===== config.mk =====
export PLATFORM = ihp-sg13g2
export DESIGN_NAME = spi_xfer_scheduler_flat
export DESIGN_NICKNAME = d
export VERILOG_FILES = /design/src/rtl/spi_ctrl_pkg.sv /design/src/rtl/spi_xfer_scheduler_if.sv /design/src/rtl/spi_rr_arbiter.sv /design/src/rtl/spi_xfer_scheduler.sv /design/src/flat_wrapper.sv
export SDC_FILE = /design/constraint.sdc
export NUM_CORES = 1
export LEC_CHECK = 0
export ABC_AREA = 1
export CORE_ASPECT_RATIO = 0.7
export CORE_MARGIN = 20
export CORE_UTILIZATION = 40
export CTS_CLUSTER_SIZE = 4
export DETAILED_ROUTE_END_ITERATION = 8
export DONT_BUFFER_PORTS = 1
export SYNTH_ARGS = -nofsm -noshare
export SYNTH_HDL_FRONTEND = slang
export SYNTH_SLANG_ARGS = --single-unit

===== constraint.sdc =====
create_clock -name sclk -period 2.5 [get_ports sclk]
set_input_delay 0.375 -clock sclk [delete_from_list [all_inputs] [get_ports sclk]]
set_output_delay 0.375 -clock sclk [all_outputs]
set_load 0.05 [all_outputs]

===== src/rtl/spi_ctrl_pkg.sv =====
// rtl/spi_ctrl_pkg.sv - shared types and codes for the SPI transfer scheduler
package spi_ctrl_pkg;

   typedef enum logic [2:0] {
      IDLE,
      SETUP,
      SHIFT,
      CAPTURE,
      GAP
   } state_t;

   localparam logic [1:0] CS_IDLE = 2'b00;

   localparam logic [1:0] RW_NONE = 2'b00;
   localparam logic [1:0] RW_WR   = 2'b01;
   localparam logic [1:0] RW_RD   = 2'b10;
   localparam logic [1:0] RW_RW   = 2'b11;

   localparam logic [1:0] MODE0 = 2'd0;
   localparam logic [1:0] MODE1 = 2'd1;
   localparam logic [1:0] MODE2 = 2'd2;
   localparam logic [1:0] MODE3 = 2'd3;

   // Index of the set bit in a 3-bit one-hot vector (0 when empty).
   function automatic logic [1:0] onehot_to_idx(input logic [2:0] oh);
      logic [1:0] idx;
      idx = 2'd0;
      if (oh[1]) idx = 2'd1;
      if (oh[2]) idx = 2'd2;
      return idx;
   endfunction

endpackage


===== src/rtl/spi_xfer_scheduler_if.sv =====
// rtl/spi_xfer_scheduler_if.sv - requester and SPI-master side signals of the scheduler
interface spi_xfer_scheduler_if #(
   parameter int unsigned DATA_W = 8
);
   logic [2:0]          req;
   logic [5:0]          req_rw;
   logic [5:0]          req_mode;
   logic [3*DATA_W-1:0] req_wdata;
   logic [2:0]          grant;
   logic [2:0]          done;
   logic [DATA_W-1:0]   rdata;
   logic                busy;
   logic [1:0]          spi_cs;
   logic [1:0]          spi_mode;
   logic [1:0]          spi_rw;
   logic [DATA_W-1:0]   spi_tx_data;
   logic [DATA_W-1:0]   spi_rx_data;

   // Scheduler side
   modport slave (
      input  req, req_rw, req_mode, req_wdata, spi_rx_data,
      output grant, done, rdata, busy, spi_cs, spi_mode, spi_rw, spi_tx_data
   );

   // Requesters plus SPI master side
   modport master (
      output req, req_rw, req_mode, req_wdata, spi_rx_data,
      input  grant, done, rdata, busy, spi_cs, spi_mode, spi_rw, spi_tx_data
   );
endinterface


===== src/rtl/spi_rr_arbiter.sv =====
// rtl/spi_rr_arbiter.sv - 3-way round-robin arbiter, search starts after the pointer
module spi_rr_arbiter (
   input  logic [2:0] req_i,
   input  logic [1:0] ptr_i,
   output logic [2:0] winner_o,
   output logic       valid_o
);

   // Walk the search order from farthest to nearest so the nearest requester after the pointer wins.
   always_comb begin
      logic [1:0] idx;
      idx      = 2'd0;
      winner_o = 3'b000;
      valid_o  = |req_i;
      for (int k = 3; k >= 1; k--) begin
         idx = 2'((int'(ptr_i) + k) % 3);
         if (req_i[idx]) begin
            winner_o = 3'b001 << idx;
         end
      end
   end

endmodule


===== src/rtl/spi_xfer_scheduler.sv =====
// rtl/spi_xfer_scheduler.sv - shares one byte-wide SPI master between three requesters
module spi_xfer_scheduler
   import spi_ctrl_pkg::*;
#(
   parameter int unsigned DATA_W      = 8,
   parameter int unsigned XFER_CYCLES = 8,
   parameter int unsigned GAP_CYCLES  = 2
) (
   input logic                  sclk,
   input logic                  reset,
   spi_xfer_scheduler_if.slave  bus
);

   localparam int unsigned CNT_MAX = (XFER_CYCLES > GAP_CYCLES) ? XFER_CYCLES : GAP_CYCLES;
   localparam int unsigned CNT_W   = (CNT_MAX > 1) ? $clog2(CNT_MAX) : 1;
   localparam logic [CNT_W-1:0] XFER_LAST = CNT_W'(XFER_CYCLES - 1);
   localparam logic [CNT_W-1:0] GAP_LAST  = CNT_W'(GAP_CYCLES - 1);

   state_t              state_q, state_d;
   logic [CNT_W-1:0]    cnt_q, cnt_d;
   logic [1:0]          ptr_q, ptr_d;
   logic [1:0]          owner_q, owner_d;
   logic [2:0]          grant_q, grant_d;
   logic [2:0]          done_q, done_d;
   logic [DATA_W-1:0]   rdata_q, rdata_d;
   logic [1:0]          spi_cs_q, spi_cs_d;
   logic [1:0]          spi_mode_q, spi_mode_d;
   logic [1:0]          spi_rw_q, spi_rw_d;
   logic [DATA_W-1:0]   spi_tx_q, spi_tx_d;

   logic [2:0]          arb_winner;
   logic                arb_valid;
   logic [1:0]          win_idx;

   spi_rr_arbiter u_arb (
      .req_i    (bus.req),
      .ptr_i    (ptr_q),
      .winner_o (arb_winner),
      .valid_o  (arb_valid)
   );

   assign win_idx = onehot_to_idx(arb_winner);

   // Next state, payload latch on grant, and rdata capture on entry to CAPTURE so it is valid with done.
   always_comb begin
      state_d    = state_q;
      cnt_d      = cnt_q;
      ptr_d      = ptr_q;
      owner_d    = owner_q;
      grant_d    = grant_q;
      rdata_d    = rdata_q;
      spi_mode_d = spi_mode_q;
      spi_rw_d   = spi_rw_q;
      spi_tx_d   = spi_tx_q;

      unique case (state_q)
         IDLE: begin
            if (arb_valid) begin
               state_d    = SETUP;
               owner_d    = win_idx;
               grant_d    = arb_winner;
               spi_rw_d   = bus.req_rw[{win_idx, 1'b0} +: 2];
               spi_mode_d = bus.req_mode[{win_idx, 1'b0} +: 2];
               spi_tx_d   = bus.req_wdata[win_idx * DATA_W +: DATA_W];
            end
         end
         SETUP: begin
            ptr_d   = owner_q;
            state_d = (spi_rw_q == RW_NONE) ? CAPTURE : SHIFT;
         end
         SHIFT: begin
            if (cnt_q == XFER_LAST) begin
               cnt_d   = '0;
               state_d = CAPTURE;
            end else begin
               cnt_d = cnt_q + CNT_W'(1);
            end
         end
         CAPTURE: begin
            state_d = GAP;
            grant_d = 3'b000;
         end
         GAP: begin
            if (cnt_q == GAP_LAST) begin
               cnt_d   = '0;
               state_d = IDLE;
            end else begin
               cnt_d = cnt_q + CNT_W'(1);
            end
         end
         default: begin
            state_d = IDLE;
            cnt_d   = '0;
            grant_d = 3'b000;
         end
      endcase

      if ((state_d == CAPTURE) && (state_q != CAPTURE) && spi_rw_q[1]) begin
         rdata_d = bus.spi_rx_data;
      end
   end

   // CS and done are decoded from the next state so they come straight out of flops.
   always_comb begin
      spi_cs_d = CS_IDLE;
      done_d   = 3'b000;
      if (state_d == SHIFT)   spi_cs_d = owner_d + 2'd1;
      if (state_d == CAPTURE) done_d   = grant_d;
   end

   // State and output registers; reset drops CS immediately and abandons any byte in flight.
   always_ff @(posedge sclk or posedge reset) begin
      if (reset) begin
         state_q    <= IDLE;
         cnt_q      <= '0;
         ptr_q      <= 2'd2;
         owner_q    <= 2'd0;
         grant_q    <= 3'b000;
         done_q     <= 3'b000;
         rdata_q    <= '0;
         spi_cs_q   <= CS_IDLE;
         spi_mode_q <= 2'b00;
         spi_rw_q   <= RW_NONE;
         spi_tx_q   <= '0;
      end else begin
         state_q    <= state_d;
         cnt_q      <= cnt_d;
         ptr_q      <= ptr_d;
         owner_q    <= owner_d;
         grant_q    <= grant_d;
         done_q     <= done_d;
         rdata_q    <= rdata_d;
         spi_cs_q   <= spi_cs_d;
         spi_mode_q <= spi_mode_d;
         spi_rw_q   <= spi_rw_d;
         spi_tx_q   <= spi_tx_d;
      end
   end

   assign bus.grant       = grant_q;
   assign bus.done        = done_q;
   assign bus.rdata       = rdata_q;
   assign bus.busy        = (state_q != IDLE);
   assign bus.spi_cs      = spi_cs_q;
   assign bus.spi_mode    = spi_mode_q;
   assign bus.spi_rw      = spi_rw_q;
   assign bus.spi_tx_data = spi_tx_q;

endmodule


===== src/flat_wrapper.sv =====
// flat-port wrapper written by rule: the top's interface ports become plain ports
module spi_xfer_scheduler_flat import spi_ctrl_pkg::*;
#(
   parameter int unsigned DATA_W      = 8,
   parameter int unsigned XFER_CYCLES = 8,
   parameter int unsigned GAP_CYCLES  = 2
)
  (sclk, reset, bus_req, bus_req_rw, bus_req_mode, bus_req_wdata, bus_spi_rx_data, bus_grant, bus_done, bus_rdata, bus_busy, bus_spi_cs, bus_spi_mode, bus_spi_rw, bus_spi_tx_data);
  spi_xfer_scheduler_if #(.DATA_W(DATA_W)) bus_i ();
  input logic sclk;
  input logic reset;
  input wire logic [$bits(bus_i.req)-1:0] bus_req;
  input wire logic [$bits(bus_i.req_rw)-1:0] bus_req_rw;
  input wire logic [$bits(bus_i.req_mode)-1:0] bus_req_mode;
  input wire logic [$bits(bus_i.req_wdata)-1:0] bus_req_wdata;
  input wire logic [$bits(bus_i.spi_rx_data)-1:0] bus_spi_rx_data;
  output wire logic [$bits(bus_i.grant)-1:0] bus_grant;
  output wire logic [$bits(bus_i.done)-1:0] bus_done;
  output wire logic [$bits(bus_i.rdata)-1:0] bus_rdata;
  output wire logic [$bits(bus_i.busy)-1:0] bus_busy;
  output wire logic [$bits(bus_i.spi_cs)-1:0] bus_spi_cs;
  output wire logic [$bits(bus_i.spi_mode)-1:0] bus_spi_mode;
  output wire logic [$bits(bus_i.spi_rw)-1:0] bus_spi_rw;
  output wire logic [$bits(bus_i.spi_tx_data)-1:0] bus_spi_tx_data;
  assign bus_i.req = bus_req;
  assign bus_i.req_rw = bus_req_rw;
  assign bus_i.req_mode = bus_req_mode;
  assign bus_i.req_wdata = bus_req_wdata;
  assign bus_i.spi_rx_data = bus_spi_rx_data;
  assign bus_grant = bus_i.grant;
  assign bus_done = bus_i.done;
  assign bus_rdata = bus_i.rdata;
  assign bus_busy = bus_i.busy;
  assign bus_spi_cs = bus_i.spi_cs;
  assign bus_spi_mode = bus_i.spi_mode;
  assign bus_spi_rw = bus_i.spi_rw;
  assign bus_spi_tx_data = bus_i.spi_tx_data;
  spi_xfer_scheduler #(.DATA_W(DATA_W), .XFER_CYCLES(XFER_CYCLES), .GAP_CYCLES(GAP_CYCLES)) u_core (.sclk(sclk), .reset(reset), .bus(bus_i));
endmodule

===== ihp-sg13g2_excerpts/config.mk =====
# From ihp-sg13g2/config.mk (excerpt)
# The design's config.mk overrides what is set with ?=.
export DONT_USE_CELLS += \
sg13g2_lgcp_1 \
sg13g2_sighold \
sg13g2_slgcp_1 \
sg13g2_dfrbp_2
export IO_PLACER_V ?= Metal2
export IO_PLACER_H ?= Metal3
export CORE_MARGIN ?= 17.5
export PLACE_DENSITY ?= 0.65
export MIN_ROUTING_LAYER    ?= Metal2
export MAX_ROUTING_LAYER    ?= Metal5

===== ihp-sg13g2_excerpts/tech.lef =====
# From ihp-sg13g2/lef/sg13g2_tech.lef (excerpt)
LAYER Metal1
  TYPE ROUTING ;
  DIRECTION HORIZONTAL ;
  PITCH 0.42 ;
  WIDTH 0.16 ;
END Metal1
LAYER Metal2
  TYPE ROUTING ;
  DIRECTION VERTICAL ;
  PITCH 0.48 ;
  WIDTH 0.20 ;
END Metal2
LAYER Metal3
  TYPE ROUTING ;
  DIRECTION HORIZONTAL ;
  PITCH 0.42 ;
  WIDTH 0.20 ;
END Metal3
LAYER Metal4
  TYPE ROUTING ;
  DIRECTION VERTICAL ;
  PITCH 0.48 ;
  WIDTH 0.20 ;
END Metal4
LAYER Metal5
  TYPE ROUTING ;
  DIRECTION HORIZONTAL ;
  PITCH 0.42 ;
  WIDTH 0.20 ;
END Metal5
# From ihp-sg13g2/lef/sg13g2_stdcell.lef (excerpt)
SITE CoreSite
  CLASS CORE ;
  SIZE 0.48 BY 3.78 ;
END CoreSite

===== ihp-sg13g2_excerpts/setRC.tcl =====
# From ihp-sg13g2/setRC.tcl (excerpt)
# kohm/um and pF/um, for estimates until the routed wires are extracted.
set_layer_rc -layer Metal2 -resistance 2.53519E-03 -capacitance 1.69121E-04
set_layer_rc -layer Metal3 -resistance 1.54329E-03 -capacitance 1.82832E-04
set_layer_rc -layer Metal4 -resistance 6.31424E-04 -capacitance 1.66454E-04
set_layer_rc -layer Metal5 -resistance 6.84051E-04 -capacitance 8.57431E-05
set_wire_rc -signal -resistance 2.07259E-03 -capacitance 1.73072E-04
set_wire_rc -clock -resistance 2.48603E-03 -capacitance 1.44812E-04

===== ihp-sg13g2_excerpts/cells.lib =====
/* Parts of the Liberty data used for synthesis and timing (excerpt, values as in the source). It
   holds, for a selection of cell families, the type with the most instances after synthesis. Some
   cells of the worst setup path after synthesis are included. Delay tables are given for some arcs
   of that path, cut to the rows and columns near its slews and loads. The other tables are samples,
   cut to their first index points. Everything else is left out. */
/* ihp-sg13g2/lib/sg13g2_stdcell_typ_1p20V_25C.lib */
library (sg13g2_stdcell_typ_1p20V_25C) {
  delay_model : table_lookup;
  capacitive_load_unit (1,pf);
  leakage_power_unit : "1pW";
  time_unit : "1ns";
  voltage_unit : "1V";
  input_threshold_pct_fall : 50;
  input_threshold_pct_rise : 50;
  nom_temperature : 25;
  nom_voltage : 1.2;
  output_threshold_pct_fall : 50;
  output_threshold_pct_rise : 50;
  slew_lower_threshold_pct_fall : 20;
  slew_lower_threshold_pct_rise : 20;
  slew_upper_threshold_pct_fall : 80;
  slew_upper_threshold_pct_rise : 80;
  operating_conditions (sg13g2_stdcell_typ_1p20V_25C) {
    process : 1;
    temperature : 25;
    voltage : 1.2;
  }
  lu_table_template (TIMING_DELAY_7x7ds1) {
    variable_1 : input_net_transition;
    variable_2 : total_output_net_capacitance;
  }
  power_lut_template (passive_POWER_7x1ds1) {
    variable_1 : input_transition_time;
  }
  cell (sg13g2_a21oi_1) {
    area : 9.072;
    cell_leakage_power : 114.477;
    pin (Y) {
      direction : "output";
      function : "!((A1*A2)+B1)";
      timing () {
        related_pin : "A1";
        timing_sense : negative_unate;
        timing_type : combinational;
        cell_rise (TIMING_DELAY_7x7ds1) {
          index_1 ("0.0186, 0.0966, 0.174");
          index_2 ("0.001, 0.0234");
          values ( \
            "0.0469102, 0.178703", \
            "0.0726478, 0.211162", \
            "0.0867366, 0.238452" \
          );
        }
      }
    }
    pin (A1) {
      direction : "input";
      capacitance : 0.00301392;
    }
    pin (A2) {
      direction : "input";
      capacitance : 0.00304949;
    }
    pin (B1) {
      direction : "input";
      capacitance : 0.00287829;
    }
  }
  cell (sg13g2_buf_2) {
    area : 9.072;
    pin (X) {
      direction : "output";
      function : "A";
      timing () {
        related_pin : "A";
        timing_sense : positive_unate;
        timing_type : combinational;
        cell_fall (TIMING_DELAY_7x7ds1) {
          index_1 ("0.0186, 0.0966");
          index_2 ("0.001, 0.0468, 0.078");
          values ( \
            "0.0610477, 0.122568, 0.157706", \
            "0.0973287, 0.160149, 0.195372" \
          );
        }
      }
    }
    pin (A) {
      direction : "input";
      capacitance : 0.00261926;
    }
  }
  cell (sg13g2_dfrbpq_1) {
    area : 48.9888;
    cell_leakage_power : 510.516;
    pin (Q) {
      direction : "output";
      function : "IQ";
    }
    pin (CLK) {
      direction : "input";
      capacitance : 0.00276968;
      internal_power () {
        rise_power (passive_POWER_7x1ds1) {
          index_1 ("0.0186, 0.0966, 0.174");
          values ( \
            "0.0110468, 0.0106605, 0.0106869" \
          );
        }
      }
    }
    pin (D) {
      direction : "input";
      capacitance : 0.00141962;
    }
    pin (RESET_B) {
      direction : "input";
      capacitance : 0.00508666;
    }
    ff (IQ,IQN) {
      clear : "RESET_B'";
      clocked_on : "CLK";
      next_state : "D";
    }
  }
  cell (sg13g2_inv_1) {
    area : 5.4432;
    cell_leakage_power : 63.0032;
    pin (Y) {
      direction : "output";
      function : "!(A)";
    }
    pin (A) {
      direction : "input";
      capacitance : 0.00286745;
    }
  }
  cell (sg13g2_inv_2) {
    area : 7.2576;
    pin (Y) {
      direction : "output";
      function : "!(A)";
      timing () {
        related_pin : "A";
        timing_sense : negative_unate;
        timing_type : combinational;
        cell_rise (TIMING_DELAY_7x7ds1) {
          index_1 ("0.0186, 0.0966");
          index_2 ("0.001, 0.0468");
          values ( \
            "0.0178818, 0.0843021", \
            "0.0336635, 0.126716" \
          );
        }
      }
    }
    pin (A) {
      direction : "input";
      capacitance : 0.00567488;
    }
  }
  cell (sg13g2_nand3_1) {
    area : 9.072;
    cell_leakage_power : 87.1848;
    pin (Y) {
      direction : "output";
      function : "!(A*B*C)";
      timing () {
        related_pin : "B";
        timing_sense : negative_unate;
        timing_type : combinational;
        cell_fall (TIMING_DELAY_7x7ds1) {
          index_1 ("0.0186, 0.0966");
          index_2 ("0.001, 0.0234, 0.039");
          values ( \
            "0.0533148, 0.188643, 0.281644", \
            "0.0793009, 0.223065, 0.316535" \
          );
        }
      }
    }
    pin (A) {
      direction : "input";
      capacitance : 0.00287977;
    }
    pin (B) {
      direction : "input";
      capacitance : 0.00300949;
    }
    pin (C) {
      direction : "input";
      capacitance : 0.00297917;
    }
  }
  cell (sg13g2_nor2_1) {
    area : 7.2576;
    pin (Y) {
      direction : "output";
      function : "!(A+B)";
      timing () {
        related_pin : "B";
        timing_sense : negative_unate;
        timing_type : combinational;
        cell_rise (TIMING_DELAY_7x7ds1) {
          index_1 ("0.0186, 0.0966, 0.174");
          index_2 ("0.001, 0.0234");
          values ( \
            "0.0354437, 0.167884", \
            "0.0583183, 0.203188", \
            "0.0706742, 0.236449" \
          );
        }
        cell_fall (TIMING_DELAY_7x7ds1) {
          index_1 ("0.0186, 0.0966");
          index_2 ("0.001, 0.0234");
          values ( \
            "0.0219387, 0.0737406", \
            "0.0431965, 0.119781" \
          );
        }
      }
    }
    pin (A) {
      direction : "input";
      capacitance : 0.00304068;
    }
    pin (B) {
      direction : "input";
      capacitance : 0.00291906;
    }
  }
  cell (sg13g2_nor2b_1) {
    area : 9.072;
    pin (Y) {
      direction : "output";
      function : "!(A+!B_N)";
      timing () {
        related_pin : "A";
        timing_sense : negative_unate;
        timing_type : combinational;
        cell_rise (TIMING_DELAY_7x7ds1) {
          index_1 ("0.0186, 0.0966, 0.174");
          index_2 ("0.001, 0.0234");
          values ( \
            "0.035322, 0.168088", \
            "0.0582541, 0.20336", \
            "0.0706163, 0.236802" \
          );
        }
      }
    }
    pin (A) {
      direction : "input";
      capacitance : 0.00292348;
    }
    pin (B_N) {
      direction : "input";
      capacitance : 0.00226593;
    }
  }
}

Use of the excerpt's cells after synthesis
- cells by type (library cell ; count ; total area (um2)):
    dfrbpq_1 ; 38 ; 1861.6
    a21oi_1 ; 30 ; 272.2
    nand3_1 ; 28 ; 254.0
    inv_1 ; 28 ; 152.4
    nor2_1 ; 25 ; 181.4
    buf_2 ; 5 ; 45.4
    inv_2 ; 4 ; 29.0
    nor2b_1 ; 1 ; 9.1
    types not in the excerpt (14) ; 70 ; 805.5
    all cells ; 229 ; 3610.6

Cell delays on the worst setup path before layout
OpenSTA, ideal clock, no wires.
- path kind: input to register
- arrival at the input port: 0.3750 ns
- arcs (library cell ; pins ; edge in and out ; input slew (ns) ; fanout ; load (pF) ; arc delay (ns)):
    inv_2 ; A->Y ; fall->rise ; 0.0000 ; 4 ; 0.0148 ; 0.0322
    nand2_1 ; A->Y ; rise->fall ; 0.0338 ; 1 ; 0.0028 ; 0.0426
    nor2_1 ; B->Y ; fall->rise ; 0.0318 ; 1 ; 0.0030 ; 0.0513
    nor2_1 ; B->Y ; rise->fall ; 0.0475 ; 1 ; 0.0028 ; 0.0348
    nor2b_1 ; A->Y ; fall->rise ; 0.0316 ; 1 ; 0.0057 ; 0.0673
    nand2_2 ; A->Y ; rise->fall ; 0.0676 ; 4 ; 0.0138 ; 0.0725
    buf_2 ; A->X ; fall->fall ; 0.0602 ; 10 ; 0.0284 ; 0.1177
    nand3_1 ; A->Y ; fall->rise ; 0.0562 ; 1 ; 0.0031 ; 0.0439
    nand3_1 ; B->Y ; rise->fall ; 0.0476 ; 1 ; 0.0030 ; 0.0756
    a21oi_1 ; A1->Y ; fall->rise ; 0.0536 ; 1 ; 0.0014 ; 0.0609
- arrival time: 0.9740 ns
- data required time: 2.3759 ns
- setup slack: 1.4019 ns

==> impl_metrics.csv <==
group,metric,value,unit
timing,rsz0062_at_grt,"false",
route,vias_per_cell,6.07,
clock_network,clk_latency,0.23,ns
route,via_count,1493,
timing,max-slew-margin-rel,81.5,%
timing,drv_fanout,0,
logic_synthesis,synth-compound-area-share,9.14,%
logic_synthesis,synth_mux_area_share,4.52,%
timing,finalHoldViolCount,0,
grt,grt_overflow_total,0,
worst_setup_path,path_max_fanout,5,
worst_setup_path,crit_arrival,0.93,ns
worst_setup_path,ff2ff_path_depth,9,
route,first_pass_iters,4,
clock_network,cts_tree,"done",
placed_design,io_buffers,0,
route,drt_wl_total,7410,um
logic_synthesis,ys_types,22,
clock_network,clockBufferDepth,2,
layout,syn2layout_area_growth,4.42,%
worst_setup_path,cp-endpoint,"bus_busy",
grt,antenna_found_initial,0,
clock_network,cts_htree_levels,3,
logic_synthesis,syn-instance-count,229,
clock_network,cts_buffers,9,
timing,tns,0,ns
route,routedWlPerCell,30.1,um
clock_network,cts_hold_buf,0,
floorplanning,rows,20,
clock_network,cts_post_setup_buffers_inserted,0,
clock_network,cts-root-buf,"buf_4",
grt,globalRouteTotalUtil,5.78,%
logic_synthesis,syn_avg_cell_area,15.8,sq um
route,ant_nets,0,
timing,fin_crit_sh,52.4,%
layout,fill_cells,535,
timing,hold_ws,0.267,ns
timing,drv_slew,0,
floorplanning,core_area,8560,sq um
power_and_ir_drop,vdd_drop_max,7440,uV
layout,finalNetCount,295,
route,post-route-drc-count,0,
logic_synthesis,synth_xor_area_share,0.402,%
layout,drive_above_1_share,15.0,%
floorplanning,design.portCount,78,
floorplanning,nWellTaps,0,
clock_network,cts_num_sinks,38,
worst_setup_path,cp.required,2.12,ns
placed_design,hpwl,6110,um
layout,num_antenna_cells,0,
worst_setup_path,r2r-end,"u_core.bus.spi_rw[1]",
logic_synthesis,ys_ff_latch,38,
timing,clock_skew,0.00991,ns
worst_hold_path,min_path_type,"reg -> reg",
timing,tightest_slew,0.465,ns
worst_setup_path,critPathLaunchType,"register",
floorplanning,die_y,119,um
grt,grt_pass1_vias,1666,
timing,clock.fmax,0.764,GHz
grt,grt_first_pass_wirelength,11400,um
floorplanning,die-area,18300,sq um
layout,fin_util,44.0,%
placed_design,gp_congestion,0.603,
status,run_status,"complete, no violations",
route,drt_iter0_drc,43,
logic_synthesis,synth_simple_gate_area_share,27.0,%
clock_network,path_clk_slew,0.04,ns
logic_synthesis,yosys_warnings,1,
worst_setup_path,crit_type,"reg -> out",
power_and_ir_drop,power_density,671,nW/um^2
flow_run,drv_cap,0,
timing,fin_crit,1.31,ns
worst_setup_path,endpoint_kind,"primary output",
power_and_ir_drop,p_leak,314,nW
clock_network,cts_resized,0,
logic_synthesis,syn_nets,278,
worst_setup_path,cp-startpoint,"u_core.state_q[0]",
floorplanning,die_w,154,um
worst_setup_path,r2r_slack,1.19,ns
logic_synthesis,synth_comb_area_leader,"simple AND/OR/NAND/NOR gates",
floorplanning,initial_core_util,42.2,%
logic_synthesis,netlist_area,3610,sq um
logic_synthesis,ys_seq_area_share,51.6,%
worst_setup_path,r2r-start,"u_core.ptr_q[1]",
timing,setup_viol,0,
grt,grt_max_degree,9,
## where the power goes
| part | switching [mW] | internal, mW |
|---|---|---|
| clock network | 0.136 | 0.134 |
| registers | 0.423 | 1.19 |
| logic | 0.408 | 0.243 |
## sequential cells by signal, indices dropped and copies added (netlist names), 3 cells and up
register	flops
u_core.bus.done	3
u_core.bus.grant	3
u_core.bus.rdata	8
u_core.bus.spi_tx_data	8
u_core.cnt_q	3
u_core.state_q	3
## kinds of logic after synthesis
kind of cell    Yosys count
compound gates           36
buf+inv                  40
mux                       9
simple gates            105
xor+xnor                  1
flops                    38
## area by class of cell
class,count,area [sq um],share of cell area [%]
clock buffers,9,131,3.46
clock inverters,2,10.9,0.289
inverters,32,181,4.81
multi-input cells,151,1480,39.4
repair buffers,14,102,2.69
flip-flops and latches,38,1860,49.4
## routing by layer
| metal | up-vias | track usage (%) | wire [um] |
|---|---|---|---|
| Metal4 | 0 | 0 | 56 |
| Metal3 | 16 | 11.0 | 4080 |
| Metal5 | - | 0 | 0 |
| Metal1 | 804 | - | - |
| Metal2 | 673 | 12.2 | 3270 |
## cells in the final DEF, fill, tap and decap left out
master     n
dfrbpq_1  38
inv_1     30
a21oi_1   30
nand3_1   28
nor2_1    25
nand2_1   19
buf_1     14
nand2b_2  10
mux2_1     9
buf_4      9
nor2_2     6
nand2_2    5
inv_2      4
o21ai_1    4
nor3_2     3
nor3_1     3
nand2b_1   3
nand3b_1   2
a22oi_1    2
nor2b_1    1
xnor2_1    1
## per-stage QoR
step	instances	power, mW	cell area (sq um)	setup slack (ns)
after floorplan	229	2.11	3610	1.26
after detailed placement	235	2.28	3630	1.09
final	246	2.53	3770	1.19
after global placement	235	2.27	3630	1.12
after CTS	246	2.55	3770	1.18
after global routing	246	2.68	3770	1.06
## synthesized netlist by cell type
cell type   n  area (sq um)
nand3b_1    2          25.4
nor3_1      3          27.2
dfrbpq_1   38          1860
buf_2       5          45.4
nor2b_1     1          9.07
buf_1       2          14.5
a22oi_1     2          21.7
nand2_1    19           138
nand2b_1    3          27.2
nor3_2      3          49.0
a21oi_1    30           272
nand2b_2   10           145
xnor2_1     1          14.5
o21ai_1     4          36.3
nor2_1     25           181
nand2_2     5          54.4
inv_2       4          29.0
inv_1      28           152
nand3_1    28           254
buf_8       1          23.6
nor2_2      6          65.3
mux2_1      9           163
## critical path, cell delays in order (launching register included)
cell,delay [ns]
dfrbpq_1,0.23
nor3_2,0.22
inv_1,0.27
## worst min path at each step
stage,start,endpoint,cells after the start
global placement,u_core.owner_q[1],u_core.ptr_q[1],1
detailed placement,u_core.owner_q[1],u_core.ptr_q[1],1
global route,bus_spi_rx_data[3],u_core.bus.rdata[3],1
CTS,bus_spi_rx_data[3],u_core.bus.rdata[3],1
floorplan,u_core.owner_q[1],u_core.ptr_q[1],1
finish,u_core.owner_q[1],u_core.ptr_q[1],1
No activity file was read; power rests on OpenSTA's default activity.
